--- config.mk ---
export PLATFORM = asap7
export DESIGN_NAME = load_queue
export DESIGN_NICKNAME = d
export VERILOG_FILES = /design/src/rtl/load_queue.sv
export SDC_FILE = /design/constraint.sdc
export NUM_CORES = 1
export LEC_CHECK = 0
export BUFFER_PORTS_ARGS = -buffer_cell BUFx2_ASAP7_75t_R
export CAP_MARGIN = 25
export CORE_UTILIZATION = 38
export CORNER = BC
export CTS_BUF_LIST = BUFx2_ASAP7_75t_R
export CTS_CLUSTER_DIAMETER = 50
export DETAILED_ROUTE_END_ITERATION = 12
export GPL_ROUTABILITY_DRIVEN = 0
export SKIP_LAST_GASP = 1
export SLEW_MARGIN = 0
export SYNTH_ARGS = -nofsm -noshare
export SYNTH_HDL_FRONTEND = slang
export SYNTH_SLANG_ARGS = --single-unit
export TNS_END_PERCENT = 10
--- constraint.sdc ---
# times in ps, capacitances in fF
create_clock -name clock -period 430 [get_ports clock]
set_clock_uncertainty 15 [all_clocks]
set_input_delay 21.5 -clock clock [delete_from_list [all_inputs] [get_ports clock]]
set_output_delay 21.5 -clock clock [all_outputs]
set_load 10 [all_outputs]
--- src/rtl/load_queue.sv ---
// load_queue: in-order load queue between the ACU, the memory read port and the CDB.
// Optional LQ_BYPASS_EN: an allocation into an empty queue issues to memory the same cycle.
`ifndef XLEN
`define XLEN 32
`endif
`ifndef ROB_TAG_LEN
`define ROB_TAG_LEN 6
`endif

module load_queue #(
  parameter int LQ_DEPTH = 4,
  parameter int TAG_W    = `ROB_TAG_LEN
) (
  input  logic                      clock,
  input  logic                      reset,
  input  logic                      alloc_valid,
  input  logic [`XLEN-1:0]          alloc_addr,
  input  logic [TAG_W-1:0]          alloc_tag,
  input  logic [2:0]                alloc_size,
  output logic                      alloc_ready,
  input  logic                      pending_stores,
  input  logic                      mem_busy,
  output logic                      mem_req,
  output logic [`XLEN-1:0]          mem_addr,
  output logic [2:0]                mem_size,
  output logic [TAG_W-1:0]          mem_tag,
  input  logic                      mem_resp_valid,
  input  logic [`XLEN-1:0]          mem_resp_data,
  output logic                      done_valid,
  output logic [TAG_W-1:0]          done_tag,
  output logic [`XLEN-1:0]          done_data,
  input  logic                      squash,
  output logic [$clog2(LQ_DEPTH):0] count
);
  localparam int PW = $clog2(LQ_DEPTH);
  localparam int XL = `XLEN;
  localparam logic [PW:0] DEPTH_C = (PW+1)'(LQ_DEPTH);

  localparam logic [1:0] ST_EMPTY  = 2'd0;
  localparam logic [1:0] ST_WAIT   = 2'd1;
  localparam logic [1:0] ST_ISSUED = 2'd2;

  logic [1:0]       state_q [LQ_DEPTH];
  logic [1:0]       state_d [LQ_DEPTH];
  logic [XL-1:0]    addr_q  [LQ_DEPTH];
  logic [XL-1:0]    addr_d  [LQ_DEPTH];
  logic [TAG_W-1:0] tag_q   [LQ_DEPTH];
  logic [TAG_W-1:0] tag_d   [LQ_DEPTH];
  logic [2:0]       size_q  [LQ_DEPTH];
  logic [2:0]       size_d  [LQ_DEPTH];

  logic [PW-1:0]    head_q, head_d, issue_q, issue_d, tail_q, tail_d;
  logic [PW:0]      count_q, count_d;
  logic [PW+1:0]    drop_q, drop_d, issued_left;
  logic             done_valid_q, done_valid_d;
  logic [TAG_W-1:0] done_tag_q, done_tag_d;
  logic [XL-1:0]    done_data_q, done_data_d;

  logic alloc_fire, issue_fire, bypass_fire, retire, drop_resp;

  function automatic logic [XL-1:0] extend(input logic [XL-1:0] d, input logic [2:0] sz);
    case (sz[1:0])
      2'd0:    extend = sz[2] ? {{(XL-8){1'b0}}, d[7:0]}   : {{(XL-8){d[7]}}, d[7:0]};
      2'd1:    extend = sz[2] ? {{(XL-16){1'b0}}, d[15:0]} : {{(XL-16){d[15]}}, d[15:0]};
      default: extend = d;
    endcase
  endfunction

  always_comb begin
    alloc_ready = (count_q < DEPTH_C);
    alloc_fire  = alloc_valid && alloc_ready && !squash;
    issue_fire  = (state_q[issue_q] == ST_WAIT) && !pending_stores && !mem_busy && !squash;
`ifdef LQ_BYPASS_EN
    bypass_fire = alloc_fire && (count_q == '0) && !pending_stores && !mem_busy;
`else
    bypass_fire = 1'b0;
`endif
    mem_req = issue_fire || bypass_fire;
    if (bypass_fire) begin
      mem_addr = alloc_addr;
      mem_size = alloc_size;
      mem_tag  = alloc_tag;
    end else begin
      mem_addr = addr_q[issue_q];
      mem_size = size_q[issue_q];
      mem_tag  = tag_q[issue_q];
    end
  end

  always_comb begin
    state_d      = state_q;
    addr_d       = addr_q;
    tag_d        = tag_q;
    size_d       = size_q;
    head_d       = head_q;
    issue_d      = issue_q;
    tail_d       = tail_q;
    drop_d       = drop_q;
    issued_left  = '0;
    done_tag_d   = done_tag_q;
    done_data_d  = done_data_q;

    // Responses owed to squashed loads arrive first, so they are consumed before any live one.
    drop_resp    = mem_resp_valid && (drop_q != '0);
    retire       = mem_resp_valid && (drop_q == '0) && (state_q[head_q] == ST_ISSUED);
    done_valid_d = retire && !squash;

    if (drop_resp) drop_d = drop_q - (PW+2)'(1);
    if (retire) begin
      done_tag_d       = tag_q[head_q];
      done_data_d      = extend(mem_resp_data, size_q[head_q]);
      state_d[head_q]  = ST_EMPTY;
      head_d           = head_q + PW'(1);
    end
    if (issue_fire) begin
      state_d[issue_q] = ST_ISSUED;
      issue_d          = issue_q + PW'(1);
    end
    if (alloc_fire) begin
      state_d[tail_q] = bypass_fire ? ST_ISSUED : ST_WAIT;
      addr_d[tail_q]  = alloc_addr;
      tag_d[tail_q]   = alloc_tag;
      size_d[tail_q]  = alloc_size;
      tail_d          = tail_q + PW'(1);
      if (bypass_fire) issue_d = issue_q + PW'(1);
    end
    count_d = count_q + (PW+1)'(alloc_fire) - (PW+1)'(retire);

    // Everything still in flight after this cycle's response becomes a future drop.
    if (squash) begin
      for (int unsigned i = 0; i < LQ_DEPTH; i++) begin
        if (state_d[i] == ST_ISSUED) issued_left = issued_left + (PW+2)'(1);
        state_d[i] = ST_EMPTY;
      end
      drop_d  = drop_d + issued_left;
      head_d  = '0;
      issue_d = '0;
      tail_d  = '0;
      count_d = '0;
    end
  end

  always_ff @(posedge clock) begin
    if (reset) begin
      for (int unsigned i = 0; i < LQ_DEPTH; i++) state_q[i] <= ST_EMPTY;
      head_q       <= '0;
      issue_q      <= '0;
      tail_q       <= '0;
      count_q      <= '0;
      drop_q       <= '0;
      done_valid_q <= 1'b0;
      done_tag_q   <= '0;
      done_data_q  <= '0;
    end else begin
      state_q      <= state_d;
      head_q       <= head_d;
      issue_q      <= issue_d;
      tail_q       <= tail_d;
      count_q      <= count_d;
      drop_q       <= drop_d;
      done_valid_q <= done_valid_d;
      done_tag_q   <= done_tag_d;
      done_data_q  <= done_data_d;
    end
  end

  always_ff @(posedge clock) begin
    addr_q <= addr_d;
    tag_q  <= tag_d;
    size_q <= size_d;
  end

  assign count      = count_q;
  assign done_valid = done_valid_q;
  assign done_tag   = done_tag_q;
  assign done_data  = done_data_q;

endmodule
* Word-level counts from Yosys, hierarchy flattened
Index checks and enable logic that the tools add are counted.
** Cells by class
- Add/subtract/negate cells :: 10
- Multiply operators :: 0
- Divide/modulo/power cells :: 0
- $lt $le $gt $ge :: 7
- Eq/ne operators :: 7
- Shifts and indexed selects :: 0
- Multiplexer cells :: 52
- Bitwise gates (word level) :: 11
- Reductions and logical operators :: 19
** Operator list (number)
- $mux W32 :: 5
- $bwmux W128 :: 1
- $bmux W32 S2 :: 1
- $demux W32 S2 :: 1
- $pmux W32 S2 :: 1
- $mux W4 :: 9
- $mux W6 :: 5
- $bmux W6 S2 :: 2
- $bwmux W24 :: 1
- $mux W8 :: 3
- $mux W3 :: 5
- $mux W2 :: 7
- $add A4 B1 Y4 const B :: 3
- $bmux W3 S2 :: 2
- $bwmux W12 :: 1
- $demux W2 S2 :: 3
- $demux W6 S2 :: 1
- $logic_and A1 B1 Y1 :: 12
- $eq A2 B2 Y1 const B :: 5
- $ge A3 B3 Y1 const B :: 3
- $lt A3 B1 Y1 const B :: 3
- $not A2 Y3 :: 3
- $and A4 B4 Y4 :: 2
- $and A8 B8 Y8 :: 1
- other kinds (18) :: 26
** Storage, ports and cells
- Flip-flop bits (word level) :: 224
- Latch bits :: 0
- Memory bits (writable) :: 0
- Bits in read-only memories :: 0
- Word-level logic and storage cells :: 130
- Memories kept :: 0

* Logic depth before layout (Yosys ltp)
Gate-level depths: netlist (run 1).
- Depth after elaboration :: 26
- Mapped depth :: 17
- Mapped depth without buffers :: 16

* Least setup slack after synthesis (run 1)
Ideal clock, no wire load.
- Path type :: reg-to-reg
- Start :: register count_q[2], in the netlist count[2]
- End :: register drop_q[2]
- Setup time :: 15.2 ps
- Arrival time :: 421.6 ps
- Data required time :: 399.8 ps
- Path slack :: -21.8 ps
- Cell stages (with the launch flop) :: 15
- Buffers on the path :: 0
- Cells stage by stage :: DFFHQNx1 INVx1 OR3x1 OR3x1 AND2x2 OA21x2 FAx1 INVx1 XNOR2x1 OR2x2 FAx1 INVx1 AND4x1 OR3x1 AND3x2
** Between the ends
- Cells in the longest elaborated chain, start to end :: 18
** Ends and longest elaborated chain
- start, declared :: RTL line 53 : logic [PW:0] count_q, count_d;
- start signal, assigned :: RTL line 159 : count_q <= count_d;
- $lt A3 B3 Y1 * :: RTL line 70 : alloc_ready = (count_q < DEPTH_C);
- $logic_and A1 B1 Y1 * (2 in series) :: RTL line 71 : alloc_fire = alloc_valid && alloc_ready && !squash;
- $mux W8 * :: RTL line 119 : if (alloc_fire) begin
- $eq A2 B2 Y1 :: RTL line 132 : if (state_d[i] == ST_ISSUED) issued_left = issued_left + (PW+2)'(1);
- $mux W1 :: RTL line 132
- $mux W4 :: RTL line 130 : if (squash) begin
- $add A4 B1 Y4 :: RTL line 132
- $mux W4 :: RTL line 132
- $mux W4 :: RTL line 130
- $add A4 B1 Y4 :: RTL line 132
- $mux W4 :: RTL line 132
- $mux W4 :: RTL line 130
- $add A4 B1 Y4 :: RTL line 132
- $mux W4 * :: RTL line 132
- $mux W4 * :: RTL line 130
- $add A4 B4 Y4 * :: RTL line 135 : drop_d = drop_d + issued_left;
- $mux W4 * :: RTL line 130
- end signal, assigned :: RTL line 160 : drop_q <= drop_d;
- end, declared :: RTL line 54 : logic [PW+1:0] drop_q, drop_d, issued_left;
Every way passes the cells marked *; elsewhere a longest branch is shown, timed or not. The select of a mux whose other input is x is not followed.
A chain may end at the register's enable or synchronous reset.

* Final worst setup path (run 1)
- Start :: register issue_q[0]
- End :: register drop_q[2]
** Between the ends
- Cells in the longest elaborated chain, start to end :: 25
** Ends and longest elaborated chain
- start, declared :: RTL line 52 : logic [PW-1:0] head_q, head_d, issue_q, issue_d, tail_q, tail_d;
- start signal, assigned :: RTL line 157 : issue_q <= issue_d;
- $not A2 Y3 (not written as such) * :: RTL line 72, 116
- branches (longest 7 deep; another with $ge A3 B3 Y1)
- $mux W8 * :: RTL line 115 : if (issue_fire) begin
- $or A4 B4 Y4 (no line) or $and A4 B4 Y4 (tied branches)
- $mux W8 * :: RTL line 119
- $eq A2 B2 Y1 :: RTL line 132
- $mux W1 :: RTL line 132
- $mux W4 :: RTL line 130
- [... 3 more ...]
- $add A4 B1 Y4 :: RTL line 132
- $mux W4 :: RTL line 132
- $mux W4 :: RTL line 130
- $add A4 B1 Y4 :: RTL line 132
- $mux W4 * :: RTL line 132
- $mux W4 * :: RTL line 130
- $add A4 B4 Y4 * :: RTL line 135
- $mux W4 * :: RTL line 130
Mark *: on every way between the ends. The select of a mux whose other input is x is not followed.

==> flow_metrics.py, run 1 <==
metrics = {
    "timing": {
        "relSlewSlack": 0.4115,
        "finalHoldViolCount": 0,
        "rsz0062_at_grt": "false",
        "slew_violations": 0,
        "tns_ps": 0,
        "fin_crit_sh": 0.9416,
        "fin_crit_ps": 404.9,
        "setup_viol": 0,
        "worst_pin_slew_ps": 188.3,
        "max_freq_ghz": 2.470,
    },
    "clock_tree": {
        "cts_root_buffer": "BUFx2",
        "clock_sinks": 224,
        "cts_tree": "built",
        "cts_made_buffers": 42,
        "path_clk_slew_ps": 20,
        "cts-resized-gates": 0,
        "clock_path_buffers": 3,
        "clock_tree.htree_level_count": 2,
        "clk_latency_ps": 73,
    },
    "grt": {
        "grt_max_degree": 133,
        "grt_pass1_vias": 11440,
        "grt_first_pass_wirelength_um": 5637,
        "grtUsageTotal": 0.08871,
        "gr-total-overflow": 0,
    },
    "critical_path": {
        "slowest_stage": "DFFHQNx3",
        "worstReg2RegStart": "issue_q[0]",
        "worst_r2r_path_depth": 16,
        "end_kind": "flop",
        "cp-start-kind": "flop",
        "critPathMaxFanout": 8,
        "worstPathArrival_ps": 454,
        "crit_required_ps": 479,
        "r2r_setup_slack_ps": 25,
        "path_delay_family": "simple AND/OR/NAND/NOR gates",
        "critical_path_class": "flop to flop",
        "path_cells": "AND2x4 -> AO21x1 -> OA221x2 -> AND2x2 -> NAND2x1 -> AOI21x1 -> AND2x2 -> FAx1 -> INVx1 -> XNOR2x1 -> OR2x2 -> FAx1 -> INVx1 -> AND4x1 -> OR3x1 -> AND3x2",
        "path_buf_inv": 2,
        "max_stage_delay_ps": 62,
        "r2r-end": "drop_q[2]",
    },
    "power_and_ir_drop": {
        "power_density_nw_per_um2": 9718,
        "irDropWorstVdd_v": 0.002003,
        "swShare": 0.3044,
        "p_seq_frac": 0.501,
        "p_comb_frac": 0.239,
        "p_int_mw": 1.364,
        "p_total_mw": 1.961,
        "pwr-share-clk": 0.260,
        "leakage_nw": 135.8,
        "p_switching_mw": 0.5968,
    },
    "synth": {
        "ys_warn_count": 1,
        "synthSimpleGateAreaFrac": 0.2208,
        "ys_types": 36,
        "synthXorXnorAreaFrac": 0.008418,
        "synth_top_area_cell": "DFFHQNx1",
        "ys_top_cells_by_count": "AO21x1 (224), DFFHQNx1 (224), NOR2x1 (135)",
        "ys_seq_area_frac": 0.4237,
        "synth_comb_area_leader": "compound AO/OA/AOI/OAI gates",
        "synth_adder_area_share": 0.003972,
        "syn_nets": 1314,
        "synth.area.top_cells": "DFFHQNx1 (42%), AO21x1 (13%), NOR2x1 (7.7%)",
        "syn-instance-count": 1231,
        "ys_ff_latch": 224,
        "synth_area_per_cell_um2": 0.1252,
        "synth-compound-area-share": 0.2632,
        "synth-main-ff-cell": "DFFHQNx1",
        "async_flop_share": 0,
        "syn-cell-area_um2": 154.2,
        "synth_top_cell_area_share": 0.4237,
    },
    "place": {
        "io_buffers": 164,
        "place_area_um2": 165.8,
        "dp_hpwl_um": 2112,
        "placed_cells": 1479,
    },
    "routing": {
        "drt-total-wl_um": 3762,
        "vias": 12660,
        "wl_per_cell_um": 1.907,
        "drc": 0,
        "drtAntennaViolNets": 0,
        "drt_iter0_drc": 241,
        "firstDrtPassIters": 4,
        "viasPerCell": 6.417,
    },
    "layout": {
        "diodes": 0,
        "final_nets": 1878,
        "synthToLayoutAreaGrowth_pct": 30.87,
        "stdcell_area_um2": 201.7,
        "final_cells": 1973,
        "layout-drive-gt1-share": 0.5233,
        "fill_cells": 2033,
    },
    "min_path": {
        "worstHoldStart": "mem_resp_data[18]",
        "min_to": "done_data[18]",
        "holdPathStages": 7,
        "hold_class": "input port to flop",
    },
    "floorplan": {
        "ios": 165,
        "core_area_um2": 401.4,
        "rows": 74,
        "dieHeight_um": 22.14,
        "initial_core_util": 0.3841,
        "dieArea_um2": 490.2,
        "dieWidth_um": 22.14,
    },
    "run": {
        "max_cap_violations": 0,
    },
    "status": {
        "outcome": "completed",
    },
}
## worst max-delay path by stage
| stage | startpoint | to | slack (ps) | depth (start not counted) |
|---|---|---|---|---|
| after floorplan | issue_q[1] | drop_q[2] | 3 | 16 |
| after detailed placement | issue_q[0] | drop_q[2] | 9 | 16 |
| after global routing | issue_q[0] | drop_q[2] | 12 | 16 |
| final | issue_q[0] | drop_q[2] | 25 | 16 |
| after global placement | issue_q[0] | drop_q[2] | 11 | 16 |
| after CTS | issue_q[0] | drop_q[2] | 11 | 16 |
## state kept, by name, indices dropped and copies added, names as in the netlist
name	cells
issue_q	2
tail_q	2
count	3
drop_q	4
state_q	8
tag_q	24
head_q	2
done_valid	1
done_tag	6
done_data	32
size_q	12
addr_q	128
## power by group through the flow
stage | registers [mW] | clock network, mW | logic (mW)
2_1_floorplan | 1.01 | 0 | 0.304
3_3_place_gp | 1.01 | 0 | 0.371
3_5_place_dp | 1.01 | 0 | 0.372
4_1_cts | 0.983 | 0.519 | 0.450
5_1_grt | 0.986 | 0.551 | 0.489
6_report | 0.982 | 0.509 | 0.469
## cell type report
class | count | area (um2) | area share
flip-flops and latches | 224 | 65.36 | 0.3240
clock inverters | 8 | 0.4957 | 0.002457
multi-input cells | 799 | 76.56 | 0.3795
inverters | 122 | 5.438 | 0.02696
repair buffers | 606 | 44.76 | 0.2219
well taps | 148 | 4.316 | 0.02139
clock buffers | 66 | 4.811 | 0.02385
## cell families after synthesis
| family | after synthesis |
|---|---|
| flip-flops | 224 |
| AND/OR/NAND/NOR | 384 |
| buffers and inverters | 208 |
| AO/OA/AOI/OAI | 404 |
| XOR/XNOR | 8 |
| adder cells (fa/ha/maj) | 3 |
## cells in the final DEF (no fill, tap or decap), types with 2 or more instances in the layout
cell type    n
BUFx2      648
AO21x1     224
DFFHQNx1   222
NOR2x1     135
INVx1      116
AND2x2      82
NAND2x1     80
OA211x2     77
OA21x2      45
OR2x2       44
OAI21x1     37
BUFx3       20
OR3x1       14
AND3x1      12
INVx2       11
AO221x1      8
XNOR2x2      6
AND4x1       5
AOI21x1      5
AND3x2       5
BUFx6f       4
INVx3        3
OR5x1        3
FAx1         3
OAI22x1      2
AOI211x1     2
NAND2x2      2
## worst min-delay path, stage by stage
cell and delay, ps:
BUFx2 11, BUFx2 12, BUFx2 12, AND2x2 13, BUFx2 12, OA21x2 16, BUFx2 12
## routing by layer
metal	vias up	wire length, um	global-route usage
M1	5191	-	-
M2	6792	1518	0.2020
M3	557	1816	0.1801
M4	120	320	0.02914
M5	0	106	0.02097
M6	0	0	0
M7	-	0	0
## repair_timing
action	4_1_cts	5_1_grt
endpoints found under the hold margin	217	58
setup endpoints to repair	0	1
hold buffers	312	106
setup buffers	0	2
## per-stage QoR
step | utilization | hold slack [ps] | setup WS (ps)
after floorplan | - | 10.08 | 3.160
after global placement | 0.4131 | 26.07 | 11.13
after detailed placement | 0.4131 | 26.20 | 9.473
after CTS | 0.4830 | -45.09 | 10.51
after global routing | 0.5027 | -0.09831 | 11.87
final | 0.5027 | 7.476 | 25.09
No activity file was read; power rests on OpenSTA's default activity.
==> run 2, diff against run 1 <==
CORE_MARGIN = 2   (was unset)
==> run 2 against run 1 <==
Cell area fell by 0.81%. Critical endpoint unchanged. Global-route usage fell by 1.3 points. Clock power fell by 5.9%. Worst hold slack improved by 2.4 ps. Largest cell class unchanged. Largest power group unchanged.
==> flow_metrics.py, run 2 (same netlist as run 1, synthesis figures left out) <==
metrics = {
    "status": {
        "outcome": "completed",
    },
    "timing": {
        "fin_crit_ps": 413.2,
        "setup_viol": 0,
        "slew_violations": 0,
        "max_freq_ghz": 2.420,
        "tns_ps": 0,
        "hold_slack_ps": 9.846,
        "worst_pin_slew_ps": 159.9,
        "finalHoldViolCount": 0,
        "fin_crit_sh": 0.9609,
        "rsz0062_at_grt": "false",
        "setup_ws_ps": 16.81,
        "relSlewSlack": 0.5004,
    },
    "layout": {
        "largest_reg_flops": 128,
        "regArea_um2": 65.36,
        "diodes": 0,
        "layout-drive-gt1-share": 0.5167,
        "stdcell_area_um2": 200.1,
        "final_nets": 1860,
        "synthToLayoutAreaGrowth_pct": 29.81,
        "post-route-util": 0.4986,
        "final_cell_mix": "BUFx2 (621), AO21x1 (224), DFFHQNx1 (222)",
        "fill_cells": 2084,
        "top_register": "addr_q",
        "multi_input_area_um2": 76.56,
        "final_cells": 1948,
        "layout_commonest_cell": "BUFx2",
    },
    "routing": {
        "drt_iter0_drc": 239,
        "wl_per_cell_um": 1.978,
        "drc": 0,
        "drt-total-wl_um": 3854,
        "drtAntennaViolNets": 0,
        "viasPerCell": 6.372,
        "vias": 12410,
        "firstDrtPassIters": 4,
    },
    "critical_path": {
        "startpoint": "issue_q[0]",
        "endpoint": "drop_q[2]",
        "crit_required_ps": 474,
        "critical_path_class": "flop to flop",
        "end_kind": "flop",
        "critPathMaxFanout": 11,
        "cp-start-kind": "flop",
        "worstPathArrival_ps": 457,
        "worstReg2RegStart": "issue_q[0]",
        "r2r-end": "drop_q[2]",
        "worst_r2r_path_depth": 16,
        "r2r_setup_slack_ps": 17,
    },
    "clock_tree": {
        "clk_latency_ps": 71,
        "path_clk_slew_ps": 19,
        "clock_sinks": 224,
        "clock_tree.htree_level_count": 2,
        "clock_path_buffers": 3,
        "cts-resized-gates": 0,
        "cts_made_buffers": 41,
        "cts_tree": "built",
        "cts_root_buffer": "BUFx2",
    },
    "grt": {
        "grtUsageTotal": 0.07551,
        "grt_first_pass_wirelength_um": 5811,
        "grt_pass1_vias": 11340,
        "grt_max_degree": 111,
        "gr-total-overflow": 0,
    },
    "place": {
        "placed_cells": 1483,
        "place_area_um2": 166.3,
        "dp_hpwl_um": 2296,
        "io_buffers": 164,
        "dp_slack_ps": 2.062,
    },
    "floorplan": {
        "initial_core_util": 0.3841,
        "dieHeight_um": 24.14,
        "rows": 74,
        "dieArea_um2": 582.8,
        "dieWidth_um": 24.14,
        "core_area_um2": 401.4,
        "ios": 165,
    },
    "power_and_ir_drop": {
        "irDropWorstVdd_v": 0.002457,
        "p_total_mw": 1.928,
        "power_density_nw_per_um2": 9634,
        "leakage_nw": 135.7,
    },
    "min_path": {
        "hold_class": "input port to flop",
    },
    "run": {
        "max_cap_violations": 0,
    },
}
==> run 2: routing by layer <==
layer | GRT usage | vias to the layer above | wire length, um
M1 | - | 5147 | -
M2 | 0.1722 | 6575 | 1585
M3 | 0.1482 | 569 | 1795
M4 | 0.02616 | 121 | 345
M5 | 0.02193 | 0 | 128
M6 | 0 | 0 | 0
M7 | 0 | - | 0
==> run 2: layout make-up <==
cell class / instances / area share
tap: 148 / 0.02157
inverter: 122 / 0.02718
clock inverter: 6 / 0.001821
multi-input combinational: 799 / 0.3826
sequential: 224 / 0.3266
timing repair buffer: 589 / 0.2184
clock buffer: 60 / 0.02186
==> run 2: worst min-delay path by stage <==
stage | cells past startpoint | slack [ps] | from | endpoint
2_1_floorplan | 1 | 10 | alloc_addr[31] | addr_q[31]
3_3_place_gp | 2 | 26 | alloc_addr[27] | addr_q[27]
3_5_place_dp | 2 | 26 | alloc_size[0] | size_q[6]
4_1_cts | 4 | -43 | mem_resp_data[12] | done_data[12]
5_1_grt | 7 | 0.7 | alloc_addr[10] | addr_q[10]
6_report | 7 | 10 | mem_resp_data[28] | done_data[28]
==> run 2: power breakdown <==
part           total [mW]  switching [mW]  internal [mW]  leakage [nW]
Clock               0.479           0.293          0.185          2.82
Sequential          0.983          0.0675          0.915          34.5
Combinational       0.467           0.225          0.241          98.3
Total                1.93           0.586           1.34           136
==> run 2: repair_timing <==
| action | in CTS | in global routing |
|---|---|---|
| setup buffers | 0 | 2 |
| hold buffers | 312 | 85 |
| endpoints found under the setup margin | 1 | 1 |
| pin swaps | 1 | 1 |
| hold endpoints to repair | 217 | 52 |
==> run 2: worst max-delay path, cell delays in order (launching register included) <==
cell and delay (ps):
DFFHQNx3 65, AND2x4 21, AO21x1 16, OA221x2 34, AND2x2 21, NAND2x1 10
AOI21x1 12, AND2x2 19, FAx1 44, INVx1 19, XNOR2x1 22, OR2x2 19
FAx1 12, INVx1 13, AND4x1 26, OR3x1 13, AND3x2 19
==> run 3, diff against run 2 <==
--- a/config.mk
+++ b/config.mk
@@ -9,5 +9,5 @@
 export CAP_MARGIN = 25
 export CORE_MARGIN = 2
-export CORE_UTILIZATION = 38
+export CORE_UTILIZATION = 54
 export CORNER = BC
 export CTS_BUF_LIST = BUFx2_ASAP7_75t_R
@@ -15,4 +15,5 @@
 export DETAILED_ROUTE_END_ITERATION = 12
 export GPL_ROUTABILITY_DRIVEN = 0
+export PLACE_DENSITY = 0.8
 export SKIP_LAST_GASP = 1
 export SLEW_MARGIN = 0
==> constraint.sdc (replaced) <==
# times in ps, capacitances in fF
create_clock -name clock -period 430 [get_ports clock]
set_clock_uncertainty 15 [all_clocks]
set_input_delay 43 -clock clock [delete_from_list [all_inputs] [get_ports clock]]
set_output_delay 43 -clock clock [all_outputs]
set_load 10 [all_outputs]
==> run 3 against run 2 <==
The flow now finishes with violations (slew limit, setup timing). Clock power down 3%. Flip-flop and latch count unchanged. First-iteration DRC count down 8.8%. Critical endpoint is now mem_tag[5].
==> flow_metrics.py, run 3 (same netlist as run 1, synthesis figures left out) <==
metrics = {
    "timing": {
        "fin_crit_ps": 451.2,
        "setup_viol": 9,
        "relSlewSlack": -0.1499,
        "rsz0062_at_grt": "true",
        "finalHoldViolCount": 0,
        "worst_pin_slew_ps": 368.0,
        "max_freq_ghz": 2.216,
        "slew_violations": 50,
        "hold_slack_ps": 7.802,
        "setup_ws_ps": -21.18,
        "fin_crit_sh": 1.049,
    },
    "grt": {
        "grtUsageTotal": 0.09088,
        "grt_max_degree": 133,
        "gr-total-overflow": 0,
        "grt_first_pass_wirelength_um": 5344,
        "grt_pass1_vias": 10990,
    },
    "layout": {
        "stdcell_area_um2": 185.6,
        "synthToLayoutAreaGrowth_pct": 20.42,
        "final_cell_mix": "BUFx2 (440), AO21x1 (224), DFFHQNx1 (222)",
        "layout_commonest_cell": "BUFx2",
        "final_nets": 1674,
        "post-route-util": 0.6711,
        "diodes": 0,
        "top_register": "addr_q",
        "fill_cells": 1428,
        "layout-drive-gt1-share": 0.4616,
        "final_cells": 1736,
        "largest_reg_flops": 128,
    },
    "critical_path": {
        "cp-start-kind": "flop",
        "critical_path_class": "flop to output pin",
        "worstReg2RegStart": "issue_q[0]",
        "critPathMaxFanout": 132,
        "worstPathArrival_ps": 393,
        "r2r_setup_slack_ps": 14,
        "end_kind": "output pin",
        "r2r-end": "drop_q[2]",
        "crit_required_ps": 372,
        "worst_r2r_path_depth": 16,
    },
    "clock_tree": {
        "cts_tree": "built",
        "path_clk_slew_ps": 18,
        "clock_path_buffers": 3,
        "clock_tree.htree_level_count": 2,
        "cts_made_buffers": 40,
        "clk_latency_ps": 67,
        "cts-resized-gates": 0,
        "clock_sinks": 224,
        "cts_root_buffer": "BUFx2",
    },
    "power_and_ir_drop": {
        "irDropWorstVdd_v": 0.003196,
        "power_density_nw_per_um2": 10110,
        "leakage_nw": 124.5,
        "p_total_mw": 1.877,
    },
    "run": {
        "max_cap_violations": 0,
    },
    "routing": {
        "wl_per_cell_um": 1.948,
        "drtAntennaViolNets": 0,
        "drc": 0,
        "drt-total-wl_um": 3382,
        "vias": 11810,
        "drt_iter0_drc": 218,
        "firstDrtPassIters": 4,
        "viasPerCell": 6.802,
    },
    "place": {
        "dp_hpwl_um": 2077,
        "io_buffers": 164,
        "place_area_um2": 165.0,
        "placed_cells": 1452,
    },
    "min_path": {
        "hold_class": "input port to flop",
        "holdPathStages": 4,
        "min_to": "done_data[7]",
        "worstHoldStart": "mem_resp_data[7]",
    },
    "floorplan": {
        "core_area_um2": 276.6,
        "dieArea_um2": 436.6,
        "dieWidth_um": 20.90,
        "rows": 61,
        "initial_core_util": 0.5573,
        "dieHeight_um": 20.90,
        "ios": 165,
    },
    "status": {
        "violations": "slew limit, setup timing",
        "outcome": "finished, violations left",
    },
}
-- run 3: cell types whose count changed in the layout (fill, tap and decap cells not counted), sizes merged --
cell | before | now
BUF | 649 | 463
-- run 3: metrics by stage --
| step | setup TNS (ps) | setup slack [ps] |
|---|---|---|
| floorplan | 0 | 3.160 |
| global placement | 0 | 7.878 |
| detailed placement | 0 | 1.883 |
| CTS | 0 | 1.843 |
| global route | -11.41 | -4.222 |
| finish | -120.5 | -21.18 |
-- run 3: worst max-delay path, stage by stage (launching register included) --
cell and delay, ps:
DFFHQNx3 62, BUFx6f 30, OA211x2 73, AO21x1 20, BUFx2 26
-- run 3: timing repair --
| action | in CTS | in global routing |
|---|---|---|
| endpoints found under the hold margin | 200 | 20 |
| hold buffers | 210 | 7 |
| setup buffers | 0 | 2 |
| setup endpoints to repair | 0 | 8 |
-- run 3: final cells by class --
cell class	instances	area, um2	share of cell area
Sequential cell	224	65.36	0.3521
Clock buffer	59	4.301	0.02317
Clock inverter	6	0.3791	0.002042
Multi-Input combinational cell	799	76.57	0.4125
Tap cell	122	3.558	0.01916
Timing Repair Buffer	404	30.02	0.1617
Inverter	122	5.438	0.02930
-- run 3: worst max path at each step --
stage,startpoint,endpoint,slack [ps],cells past startpoint
floorplan,issue_q[1],drop_q[2],3,16
global placement,issue_q[0],drop_q[2],8,16
detailed placement,issue_q[0],drop_q[2],2,16
CTS,issue_q[0],drop_q[2],2,16
global route,issue_q[0],mem_tag[5],-4,4
finish,issue_q[0],mem_tag[5],-21,4
-- run 3: routing by layer --
metal	wire length (um)	GRT usage
M2	1270	0.2096
M3	1581	0.1821
M4	418	0.02989
M5	111	0.02029
M6	0	0
M7	0	0
-- run 3: report_power, final --
group | switching (mW) | internal (mW) | total (mW)
Combinational | 0.215 | 0.214 | 0.429
Sequential | 0.0674 | 0.915 | 0.983
Clock | 0.283 | 0.183 | 0.465
